## config.mk

```make
export PLATFORM = ihp-sg13g2
export DESIGN_NAME = pipe_resp_drop_unit
export DESIGN_NICKNAME = d
export VERILOG_FILES = /design/src/rtl/pipe_resp_drop_unit.sv
export SDC_FILE = /design/constraint.sdc
export NUM_CORES = 1
export LEC_CHECK = 0
export ABC_AREA = 1
export BUFFER_PORTS_ARGS = -buffer_cell sg13g2_buf_4
export CORE_AREA = 18 18 81 84
export CTS_BUF_LIST = sg13g2_buf_4
export DETAILED_ROUTE_END_ITERATION = 12
export DIE_AREA = 0 0 99 102
export PLACE_DENSITY = 0.45
export RECOVER_POWER = 50
export SYNTH_ARGS = -nofsm -noshare
export SYNTH_HDL_FRONTEND = slang
export SYNTH_SLANG_ARGS = --single-unit
```

## constraint.sdc

```tcl
create_clock -name clk -period 1.2 [get_ports clk]
set_clock_uncertainty 0.05 [all_clocks]
set_input_delay 0.12 -clock clk [delete_from_list [all_inputs] [get_ports clk]]
set_output_delay 0.12 -clock clk [all_outputs]
set_load 0.01 [all_outputs]
```

## src/rtl/pipe_resp_drop_unit.sv

```systemverilog
// Response-side drop filter: discards memory responses that belong to squashed
// requests, in arrival order, tracking up to p_max_drops owed discards.
module pipe_resp_drop_unit #(
  parameter int p_msg_nbits = 32,
  parameter int p_max_drops = 3,
  localparam int c_cnt_nbits = $clog2(p_max_drops + 1)
) (
  input  logic                   clk,
  input  logic                   reset,
  input  logic                   drop,
  input  logic [p_msg_nbits-1:0] in_msg,
  input  logic                   in_val,
  output logic                   in_rdy,
  output logic [p_msg_nbits-1:0] out_msg,
  output logic                   out_val,
  input  logic                   out_rdy,
  output logic [c_cnt_nbits-1:0] pending,
  output logic                   overflow
);

  localparam logic [c_cnt_nbits:0]   c_max_eff = (c_cnt_nbits + 1)'(p_max_drops);
  localparam logic [c_cnt_nbits:0]   c_one_eff = (c_cnt_nbits + 1)'(1);
  localparam logic [c_cnt_nbits-1:0] c_max_cnt = c_cnt_nbits'(p_max_drops);

  logic [c_cnt_nbits-1:0] cnt_q, cnt_d;
  logic                   ovf_q, ovf_d;
  logic [c_cnt_nbits:0]   eff;
  logic                   discard;

  // NOTE: every output of this block gets a default first so no path leaves a
  // variable unassigned, which would otherwise infer a latch.
  always_comb begin
    // One bit wider than cnt so a drop on top of a full counter is visible.
    eff     = {1'b0, cnt_q} + {{c_cnt_nbits{1'b0}}, drop};
    discard = in_val && (eff != '0);
    in_rdy  = out_rdy;
    out_val = in_val;
    cnt_d   = c_cnt_nbits'(eff);
    ovf_d   = ovf_q;
    if (discard) begin
      // Consume regardless of out_rdy; eff-1 can never exceed p_max_drops.
      in_rdy  = 1'b1;
      out_val = 1'b0;
      cnt_d   = c_cnt_nbits'(eff - c_one_eff);
    end else if (eff > c_max_eff) begin
      cnt_d = c_max_cnt;
      ovf_d = 1'b1;
    end
  end

  // NOTE: state registers use non-blocking assignments so every flop samples
  // the pre-edge value of its inputs, independent of statement order.
  always_ff @(posedge clk or posedge reset) begin
    if (reset) begin
      cnt_q <= '0;
      ovf_q <= 1'b0;
    end else begin
      cnt_q <= cnt_d;
      ovf_q <= ovf_d;
    end
  end

  assign out_msg  = in_msg;
  assign pending  = cnt_q;
  assign overflow = ovf_q;

`ifndef SYNTHESIS
  drop_known_a: assert property (@(posedge clk) disable iff (reset) !$isunknown(drop));
`endif

endmodule

```

==> summary.md, run 1 <==
| Metric | Value |
|---|---|
| CTS tree | `done` |
| Hold Buf Count CTS | `0` |
| Die X | `99 um` |
| Compound-cell area share of the yosys netlist | `0.0411` |
| VDD IR-drop max | `2.03 mV` |
| 1st-iter DRT viols | `3` |
| Psw | `0.123 mW` |
| Sequential Power Share | `0.443` |
| Largest family of logic cells by synthesized area | `buffers and inverters` |
| Well Taps | `0` |
| Layout area overhead | `-9.93%` |
| DP Worst Slack | `0.466 ns` |
| Largest incremental delay on the critical path | `0.21 ns` |
| Num CTS Buffers | `3` |
| Core ar. | `4010 um2` |
| Final worst-path cycle share | `0.748` |
| Pwr/cell area | `1050 nW/um2` |
| Max-Cap Viols | `0` |
| Syn avg cell area | `10.2 um2` |
| Num ports | `74` |
| Number of buffer and inverter stages on the critical path | `1` |
| Largest net degree at the start of global routing | `6` |
| Cells after synthesis | `52` |
| Drt first pass iters | `2` |
| Synth Register Bits | `3` |
| Critical path class | `flip-flop to output port` |
| Rows | `17` |
| Post-Syn Area | `530 um2` |
| Share of cells above drive strength 1 | `0.424` |
| Crit. End Element | `output port` |
| Cts repair resizes | `0` |
| Post-Route WL | `889 um` |
| Leakage | `223 nW` |
| Setup repair bufs after CTS | `0` |
| Slew @ Worst Pin | `0.112 ns` |
| Vias | `179` |
| Max-fanout violation count | `0` |
| Final ANT Viol Nets | `0` |
| Max-slew violation count | `0` |
| Num Clock Sinks | `3` |
| Fin. Hold Viols | `0` |
| Switch share | `0.247` |
| Mux contribution to synthesized area | `0` |
| Hold_ws | `0.110 ns` |
| Max clock buf depth | `2` |
| Slowest cell on crit path | `dfrbpq_1` |
| Clk network pwr share | `0.256` |
| Hold Path Class | `input pin to flip-flop` |
| Crit path max-delay family | `flip-flops` |
| Reg-to-reg slack, setup | `0.50 ns` |
| Register area share after synthesis | `0.277` |
| Post-Place Cells | `29` |
| CP startpoint kind | `flip-flop` |
| Die Ht | `102 um` |
| Number of buffers added on ports | `9` |
| CP max FO | `5` |
| Detailed Place HPWL | `755 um` |
| Nets@finish | `71` |
| Diodes inserted | `0` |
| Post-synthesis simple-gate area fraction | `0.175` |
| DRC | `0` |
| GR Util All Layers | `0.0140` |
| Final TNS setup | `0 ns` |
| Slew Limit Headroom | `0.955` |
| Status | `finished clean` |
| Clk slew on worst S/H paths | `0.02 ns` |
| First-pass GRT wire length | `1.33 mm` |
| Total gr overflow | `0` |
| Final setup margin | `0.303 ns` |
| RSZ-0062 raised after global routing | `no` |
| Routed vias/inst | `5.42` |
| DR WL/cell | `26.9 um` |
| GP Congestion | `0.486` |
| Internal Power | `0.376 mW` |
| Minimum clock period after layout | `0.897 ns` |
| Worst skew pair latency | `0.15 ns` |
| CP Cell Sequence | `nor2_1 > nand2_1 > a21o_1 > buf_4` |
| Yosys warns | `1` |
| Syn nets | `89` |
| Combinational Power Share | `0.301` |
| Crit path DAT | `0.73 ns` |
| Antenna violations before repair | `0` |
| XOR/XNOR Fraction of Synth Area | `0.0274` |
| Clock Tree Root | `buf_4` |
| FMAX | `1110 MHz` |
| Initial Util | `0.132` |
| H-tree levels | `1` |
| Die area | `10100 um2` |
| Power, Total | `0.500 mW` |
| Vias in the first global route | `218` |
| Post-route insts no fill | `33` |
| Endpoints failing setup | `0` |
| Synth cell types | `14` |
| Worst Path Required | `1.03 ns` |
[registers in the layout, indices dropped and copies added, names as in the netlist]
register and count:
overflow 1, pending 2
[cell type report]
cell class              instances  area (um2)
fillers                       304        3530
clock inverters                 1        5.44
inverters                       3        21.8
clock buffers                   3        43.5
flip-flops and latches          3         147
multi-input cells              14         129
repair buffers                  9         131
[kinds of logic after synthesis]
group,Yosys count
buffers and inverters,35
and+or+nand+nor,11
DFF,3
xor gates and xnor gates,1
AOI/OAI and AO/OA,2
[stage by stage]
stage	util	instance area, um2
after floorplan	-	530
after detailed placement	0.107	428
after global routing	0.119	477
final	0.119	477
after CTS	0.119	477
after global placement	0.107	428
[layout by cell type, fill, tap and decap left out]
cell | netlist | layout
inv_4 | 1 | 1
o21ai_1 | 1 | 1
nand3_1 | 2 | 2
or2_1 | 1 | 1
nor3_1 | 1 | 1
a21o_1 | 1 | 1
nor2b_1 | 1 | 1
nor2_2 | 1 | 1
buf_4 | 0 | 12
xnor2_1 | 1 | 1
nor2_1 | 3 | 3
inv_1 | 2 | 3
nand2_1 | 2 | 2
dfrbpq_1 | 3 | 3
[worst min-delay path, cell delays in order]
cell	delay [ns]
buf_4	0.07
nand3_1	0.04
nand2_1	0.05
[per-layer routing]
| layer | part of all wire | wire length, um | up-vias | GRT usage |
|---|---|---|---|---|
| Metal3 | 0.60 | 533 | 4 | 0.0297 |
| Metal2 | 0.39 | 348 | 85 | 0.0235 |
| Metal1 | - | - | 90 | - |
| Metal5 | 0 | 0 | - | 0 |
| Metal4 | 0.0067 | 6 | 0 | 0.00188 |
[power by group through the flow]
| stage | combinational, mW | sequential (mW) | clock (mW) |
|---|---|---|---|
| after floorplan | 0.0932 | 0.227 | 0 |
| after global placement | 0.159 | 0.220 | 0 |
| after detailed placement | 0.155 | 0.223 | 0 |
| after CTS | 0.156 | 0.222 | 0.131 |
| after global routing | 0.172 | 0.227 | 0.139 |
| final | 0.150 | 0.221 | 0.128 |
[path summary, 6_finish.rpt]
path                                  from         end  cells past startpoint
worst min-delay path                in_val  pending[0]                      3
worst min register to register    overflow    overflow                      1
worst max register to register  pending[0]  pending[0]                      4
worst max-delay path            pending[0]      in_rdy                      4
max in group asynchronous            reset  pending[0]                      2
min in group asynchronous            reset  pending[1]                      2
[cell usage after synthesis]
library cell   n  area [um2]
inv_1          2        10.9
or2_1          1        9.07
inv_4          1        10.9
xnor2_1        1        14.5
nor2_1         3        21.8
nand2_1        2        14.5
dfrbpq_1       3         147
a21o_1         1        12.7
nor3_1         1        9.07
buf_1         32         232
nor2b_1        1        9.07
nor2_2         1        10.9
o21ai_1        1        9.07
nand3_1        2        18.1
Power figures use the tool's default switching activity.
==> inputs of run 2 (changes only) <==
--- a/config.mk
+++ b/config.mk
@@ -11,7 +11,7 @@
 export CTS_BUF_LIST = sg13g2_buf_4
 export DETAILED_ROUTE_END_ITERATION = 12
 export DIE_AREA = 0 0 99 102
-export PLACE_DENSITY = 0.45
+export PLACE_DENSITY = 0.47
 export RECOVER_POWER = 50
 export SYNTH_ARGS = -nofsm -noshare
 export SYNTH_HDL_FRONTEND = slang
==> constraint.sdc (replaced) <==
create_clock -name clk -period 0.8 [get_ports clk]
set_clock_uncertainty 0.05 [all_clocks]
set_input_delay 0.08 -clock clk [delete_from_list [all_inputs] [get_ports clk]]
set_output_delay 0.08 -clock clk [all_outputs]
set_load 0.01 [all_outputs]
==> summary.md, run 2 (synthesis gave the netlist of run 1 again) <==
| Metric | Value |
|---|---|
| Routed wl Metal3 | `591 um (+11%)` |
| Hold_ws | `0.0787 ns (-0.0311 ns)` |
| Antenna violations before repair | `0 (unchanged)` |
| H-tree levels | `1 (unchanged)` |
| Final TNS setup | `0 ns (unchanged)` |
| DRC | `0 (unchanged)` |
| Diodes inserted | `0 (unchanged)` |
| Clk slew on worst S/H paths | `0.03 ns (about the same)` |
| Critical path class | `flip-flop to output port` |
| Num ports | `74 (unchanged)` |
| Most common cell after layout, fill and taps aside | `buf_4` |
| Placed Area | `428 um2 (unchanged)` |
| Well Taps | `0 (unchanged)` |
| Die Ht | `102 um (unchanged)` |
| Max clock buf depth | `2 (unchanged)` |
| Share of cells above drive strength 1 | `0.543 (+0.119)` |
| RSZ-0062 raised after global routing | `yes` |
| Max-Cap Viols | `0 (unchanged)` |
| FMAX | `1260 MHz` |
| Leakage | `219 nW (-1.8%)` |
| Final instance area | `508 um2 (+6.5%)` |
| Routed vias/inst | `5.69 (+4.8%)` |
| Vias | `199 (+11%)` |
| Worst Path Required | `0.67 ns (-0.36 ns)` |
| Post-route insts no fill | `35 (+6.1%)` |
| Clock Tree Root | `buf_4` |
| Detailed Place HPWL | `832 um (+10%)` |
| CTS tree | `done` |
| DR WL/cell | `29.5 um (+9.3%)` |
| Crit. End Element | `output port` |
| VDD IR-drop max | `2.15 mV (+5.9%)` |
| Num CTS Buffers | `3 (unchanged)` |
| Layout area overhead | `-4.11%` |
| WL Metal4 | `12 um (+100%)` |
| Pwr/cell area | `1590 nW/um2 (+52%)` |
| Crit path DAT | `0.66 ns (-0.07 ns)` |
| CP startpoint kind | `flip-flop` |
| Reg-to-reg slack, setup | `0.09 ns (-0.41 ns)` |
| Largest net degree at the start of global routing | `6 (unchanged)` |
| Max FFs per register | `2 (unchanged)` |
| Max-fanout violation count | `0 (unchanged)` |
| Initial Util | `0.132 (unchanged)` |
| 1st-iter DRT viols | `6 (+3)` |
| Metal2 layer wirelength in the final routing | `427 um (+23%)` |
| Rows | `17 (unchanged)` |
| Total gr overflow | `0 (unchanged)` |
| Die area | `10100 um2 (unchanged)` |
| Startpoint of the worst hold path | `in_val` |
| Worst Setup SP | `pending[0]` |
| Drt first pass iters | `2 (unchanged)` |
| Hold Buf Count CTS | `0 (unchanged)` |
| Endpoints failing setup | `0 (unchanged)` |
| CP max FO | `5 (unchanged)` |
| DP Worst Slack | `0.115 ns (-0.351 ns)` |
| Final ANT Viol Nets | `0 (unchanged)` |
| Final setup margin | `0.00609 ns (-0.297 ns)` |
| Hold Path Class | `input pin to flip-flop` |
| GP Congestion | `0.489 (+0.53%)` |
| First-pass GRT wire length | `1.60 mm (+20%)` |
| Max-slew violation count | `0 (unchanged)` |
| Post-Route WL | `1.03 mm (+16%)` |
| Nets@finish | `73 (+2.8%)` |
| Post-Place Cells | `29 (unchanged)` |
| Power, Total | `0.806 mW (+61%)` |
| Slew Limit Headroom | `0.958 (+0.00256)` |
| Core ar. | `4010 um2 (unchanged)` |
| Status | `finished clean` |
| GR Util All Layers | `0.0164 (+0.00240)` |
| Vias in the first global route | `236 (+8.3%)` |
| FF-to-FF Start | `pending[0]` |
| Minimum clock period after layout | `0.794 ns` |
| Slew @ Worst Pin | `0.105 ns (-0.00643 ns)` |
| Fin util | `0.127 (+0.00769)` |
| Die X | `99 um (unchanged)` |
| Fin. Hold Viols | `0 (unchanged)` |
| Final worst-path cycle share | `0.992` |
| Worst skew pair latency | `0.15 ns (about the same)` |
| Num Clock Sinks | `3 (unchanged)` |
| Number of buffers added on ports | `9 (unchanged)` |
-- run 2: changes by cell type in the layout (fill, tap and decap cells not counted), sizes merged --
cell	change
buf	+2
-- run 2: what timing repair did --
action | CTS | global route
setup buffers | 0 | 2
endpoints found under the setup margin | 2 | 2
gates resized for setup | 4 | 2
pin swaps | 0 | 0
-- run 2: worst paths after layout --
check	to	cells after the start
max	in_rdy	4
min	pending[0]	3
max reg2reg	pending[0]	5
min reg2reg	overflow	1
max in group asynchronous	pending[1]	2
min in group asynchronous	pending[0]	2
-- run 2: critical path: stages, from the launching register on --
cell      delay [ns]
dfrbpq_2        0.20
nor2_2          0.06
nand2_2         0.06
a21o_1          0.11
buf_4           0.08
-- run 2: cell type report --
type                            count  area [um2]
Sequential cell                     3         151
Timing Repair Buffer               11         145
Inverter                            3        27.2
Clock inverter                      1        5.44
Clock buffer                        3        43.5
Multi-Input combinational cell     14         136
Fill cell                         312        3500
-- run 2: routing by layer --
metal,track usage,part of all wire,up-vias
Metal1,-,-,96
Metal2,0.0240,0.41,95
Metal3,0.0368,0.57,8
Metal4,0.00329,0.012,0
Metal5,0,0,-
-- run 2: report_power, final --
group / internal (mW) / switching (mW)
clock: 0.140 / 0.0543
sequential: 0.306 / 0.0422
combinational: 0.150 / 0.114
total: 0.596 / 0.210
==> inputs of run 3 (changes only) <==
--- a/config.mk
+++ b/config.mk
@@ -11,7 +11,7 @@
 export CTS_BUF_LIST = sg13g2_buf_4
 export DETAILED_ROUTE_END_ITERATION = 12
 export DIE_AREA = 0 0 99 102
-export PLACE_DENSITY = 0.47
+export PLACE_DENSITY = 0.45
 export RECOVER_POWER = 50
 export SYNTH_ARGS = -nofsm -noshare
 export SYNTH_HDL_FRONTEND = slang
==> constraint.sdc (replaced) <==
create_clock -name clk -period 0.9 [get_ports clk]
set_clock_uncertainty 0.05 [all_clocks]
set_input_delay 0.09 -clock clk [delete_from_list [all_inputs] [get_ports clk]]
set_output_delay 0.09 -clock clk [all_outputs]
set_load 0.01 [all_outputs]
==> summary.md, run 3 (synthesis gave the netlist of run 1 again) <==
| Metric | Value |
|---|---|
| Hold_ws | `0.0793 ns (+0.000591 ns)` |
| 1st-iter DRT viols | `2 (-4)` |
| First-pass GRT wire length | `1.33 mm (-17%)` |
| CTS tree | `done` |
| Fin. Hold Viols | `0 (unchanged)` |
| Diodes inserted | `0 (unchanged)` |
| Detailed Place HPWL | `755 um (-9.2%)` |
| Max-Cap Viols | `0 (unchanged)` |
| GR Util All Layers | `0.0140 (-0.00240)` |
| Share of cells above drive strength 1 | `0.485 (-0.0580)` |
| H-tree levels | `1 (unchanged)` |
| Final worst-path cycle share | `0.932` |
| Hold Path Class | `input pin to flip-flop` |
| Crit path max-delay family | `flip-flops` |
| Psw | `0.169 mW (-20%)` |
| VDD IR-drop max | `1.33 mV (-38%)` |
| Most common cell after layout, fill and taps aside | `buf_4` |
| Fillcell total | `307 (-1.6%)` |
| Rows | `17 (unchanged)` |
| Combinational Power Share | `0.305 (-0.023)` |
| Post-Route WL | `898 um (-13%)` |
| Post-route insts no fill | `33 (-5.7%)` |
| Die Ht | `102 um (unchanged)` |
| Status | `finished clean` |
| Nets@finish | `71 (-2.7%)` |
| Slew Limit Headroom | `0.956 (-0.00216)` |
| Num CTS Buffers | `3 (unchanged)` |
| Switch share | `0.250 (-0.0110)` |
| Vias in the first global route | `218 (-7.6%)` |
| CP Cell Sequence | `nor2_1 > nand2_2 > a21o_1 > buf_4` |
| DRC | `0 (unchanged)` |
| Largest incremental delay on the critical path | `0.20 ns (about the same)` |
| Final TNS setup | `0 ns (unchanged)` |
| Number of buffers added on ports | `9 (unchanged)` |
| Leakage | `222 nW (+1.6%)` |
| RSZ-0062 raised after global routing | `no` |
| Worst Path Required | `0.76 ns (+0.09 ns)` |
| Commonest cells after routing, fill and taps aside | `buf_4 (12), inv_1 (3), nor2_1 (3)` |
| Crit. End Element | `output port` |
| Clock Tree Root | `buf_4` |
| Well Taps | `0 (unchanged)` |
| Max FFs per register | `2 (unchanged)` |
| Final ANT Viol Nets | `0 (unchanged)` |
| Internal Power | `0.507 mW (-15%)` |
| FF+latch area | `149 um2 (-1.2%)` |
| Layout area overhead | `-8.90%` |
| DR WL/cell | `27.2 um (-7.6%)` |
| GP Congestion | `0.486 (-0.53%)` |
| Worst skew pair latency | `0.15 ns (about the same)` |
| Minimum clock period after layout | `0.838 ns` |
| Core ar. | `4010 um2 (unchanged)` |
| Post-Place Cells | `29 (unchanged)` |
| Pwr/cell area | `1400 nW/um2 (-12%)` |
| Max-fanout violation count | `0 (unchanged)` |
| Initial Util | `0.132 (unchanged)` |
| Power, Total | `0.677 mW (-16%)` |
| Total gr overflow | `0 (unchanged)` |
| Slowest cell on crit path | `dfrbpq_2` |
| Max clock buf depth | `2 (unchanged)` |
| Drt first pass iters | `2 (unchanged)` |
| FMAX | `1190 MHz` |
| Endpoints failing setup | `0 (unchanged)` |
| Routed vias/inst | `5.36 (-5.7%)` |
| Hold Buf Count CTS | `0 (unchanged)` |
| Crit path DAT | `0.70 ns (+0.04 ns)` |
| Num ports | `74 (unchanged)` |
| Area of the multi-input gates | `132 um2 (-2.7%)` |
| Critical path class | `flip-flop to output port` |
| CP startpoint kind | `flip-flop` |
| CP max FO | `5 (unchanged)` |
| Number of buffer and inverter stages on the critical path | `1 (unchanged)` |
| Clk network pwr share | `0.252 (+0.011)` |
| Sequential Power Share | `0.442 (+0.010)` |
| Slew @ Worst Pin | `0.111 ns (+0.00542 ns)` |
| Vias | `177 (-11%)` |
| Largest net degree at the start of global routing | `6 (unchanged)` |
| Antenna violations before repair | `0 (unchanged)` |
| Clk slew on worst S/H paths | `0.02 ns (about the same)` |
| Max-slew violation count | `0 (unchanged)` |
| Die area | `10100 um2 (unchanged)` |
| Die X | `99 um (unchanged)` |
| Num Clock Sinks | `3 (unchanged)` |
[run 3: cell types whose count changed in the layout (fill, tap and decap cells not counted)]
cell      delta
nor2_1       +1
dfrbpq_1     +1
nor2_2       -1
inv_4        -1
buf_1        -2
dfrbpq_2     -1
inv_1        +1
[run 3: metrics by stage]
stage	instance area, um2	setup WS (ns)	utilization
3_3_place_gp	428	0.222	0.107
5_1_grt	483	0.0133	0.120
3_5_place_dp	428	0.197	0.107
6_report	483	0.0615	0.120
2_1_floorplan	530	0.247	-
4_1_cts	477	0.0299	0.119
[run 3: path summary, 6_finish.rpt]
check / end / slack, ns / cells past startpoint / from
setup / recovery: in_rdy / 0.06 / 4 / pending[0]
hold / removal: pending[0] / 0.08 / 3 / in_val
setup reg to reg: pending[0] / 0.24 / 4 / pending[0]
hold reg to reg: overflow / 0.26 / 1 / overflow
max in group asynchronous: pending[0] / 0.63 / 2 / reset
min in group asynchronous: pending[1] / 0.14 / 2 / reset
[run 3: power by group through the flow]
stage / clock, mW / sequential (mW) / combinational, mW
2_1_floorplan: 0 / 0.302 / 0.124
3_3_place_gp: 0 / 0.293 / 0.212
3_5_place_dp: 0 / 0.297 / 0.207
4_1_cts: 0.175 / 0.296 / 0.208
5_1_grt: 0.186 / 0.307 / 0.235
6_report: 0.171 / 0.299 / 0.207
[run 3: final cells by class]
| cell class | instances | share of cell area |
|---|---|---|
| sequential | 3 | 0.308 |
| multi-input combinational | 14 | 0.274 |
| timing repair buffer | 9 | 0.271 |
| clock buffer | 3 | 0.0902 |
| inverter | 3 | 0.0451 |
| clock inverter | 1 | 0.0113 |
[run 3: layer usage]
| metal | wire length (um) | GRT usage | vias up |
|---|---|---|---|
| Metal1 | - | - | 90 |
| Metal2 | 357 | 0.0235 | 83 |
| Metal3 | 534 | 0.0297 | 4 |
| Metal4 | 6 | 0.00188 | 0 |
| Metal5 | 0 | 0 | - |
[run 3: repair_timing]
| item | in CTS | in global routing |
|---|---|---|
| endpoints found under the setup margin | 0 | 2 |
| setup buffers | 0 | 0 |
| resized for setup | 0 | 2 |
[run 3: worst reg2reg max path, delay by kind of cell (launching register included)]
kind | cells | stage delay [ns]
flip-flops | 1 | 0.21
AND/OR/NAND/NOR | 4 | 0.29
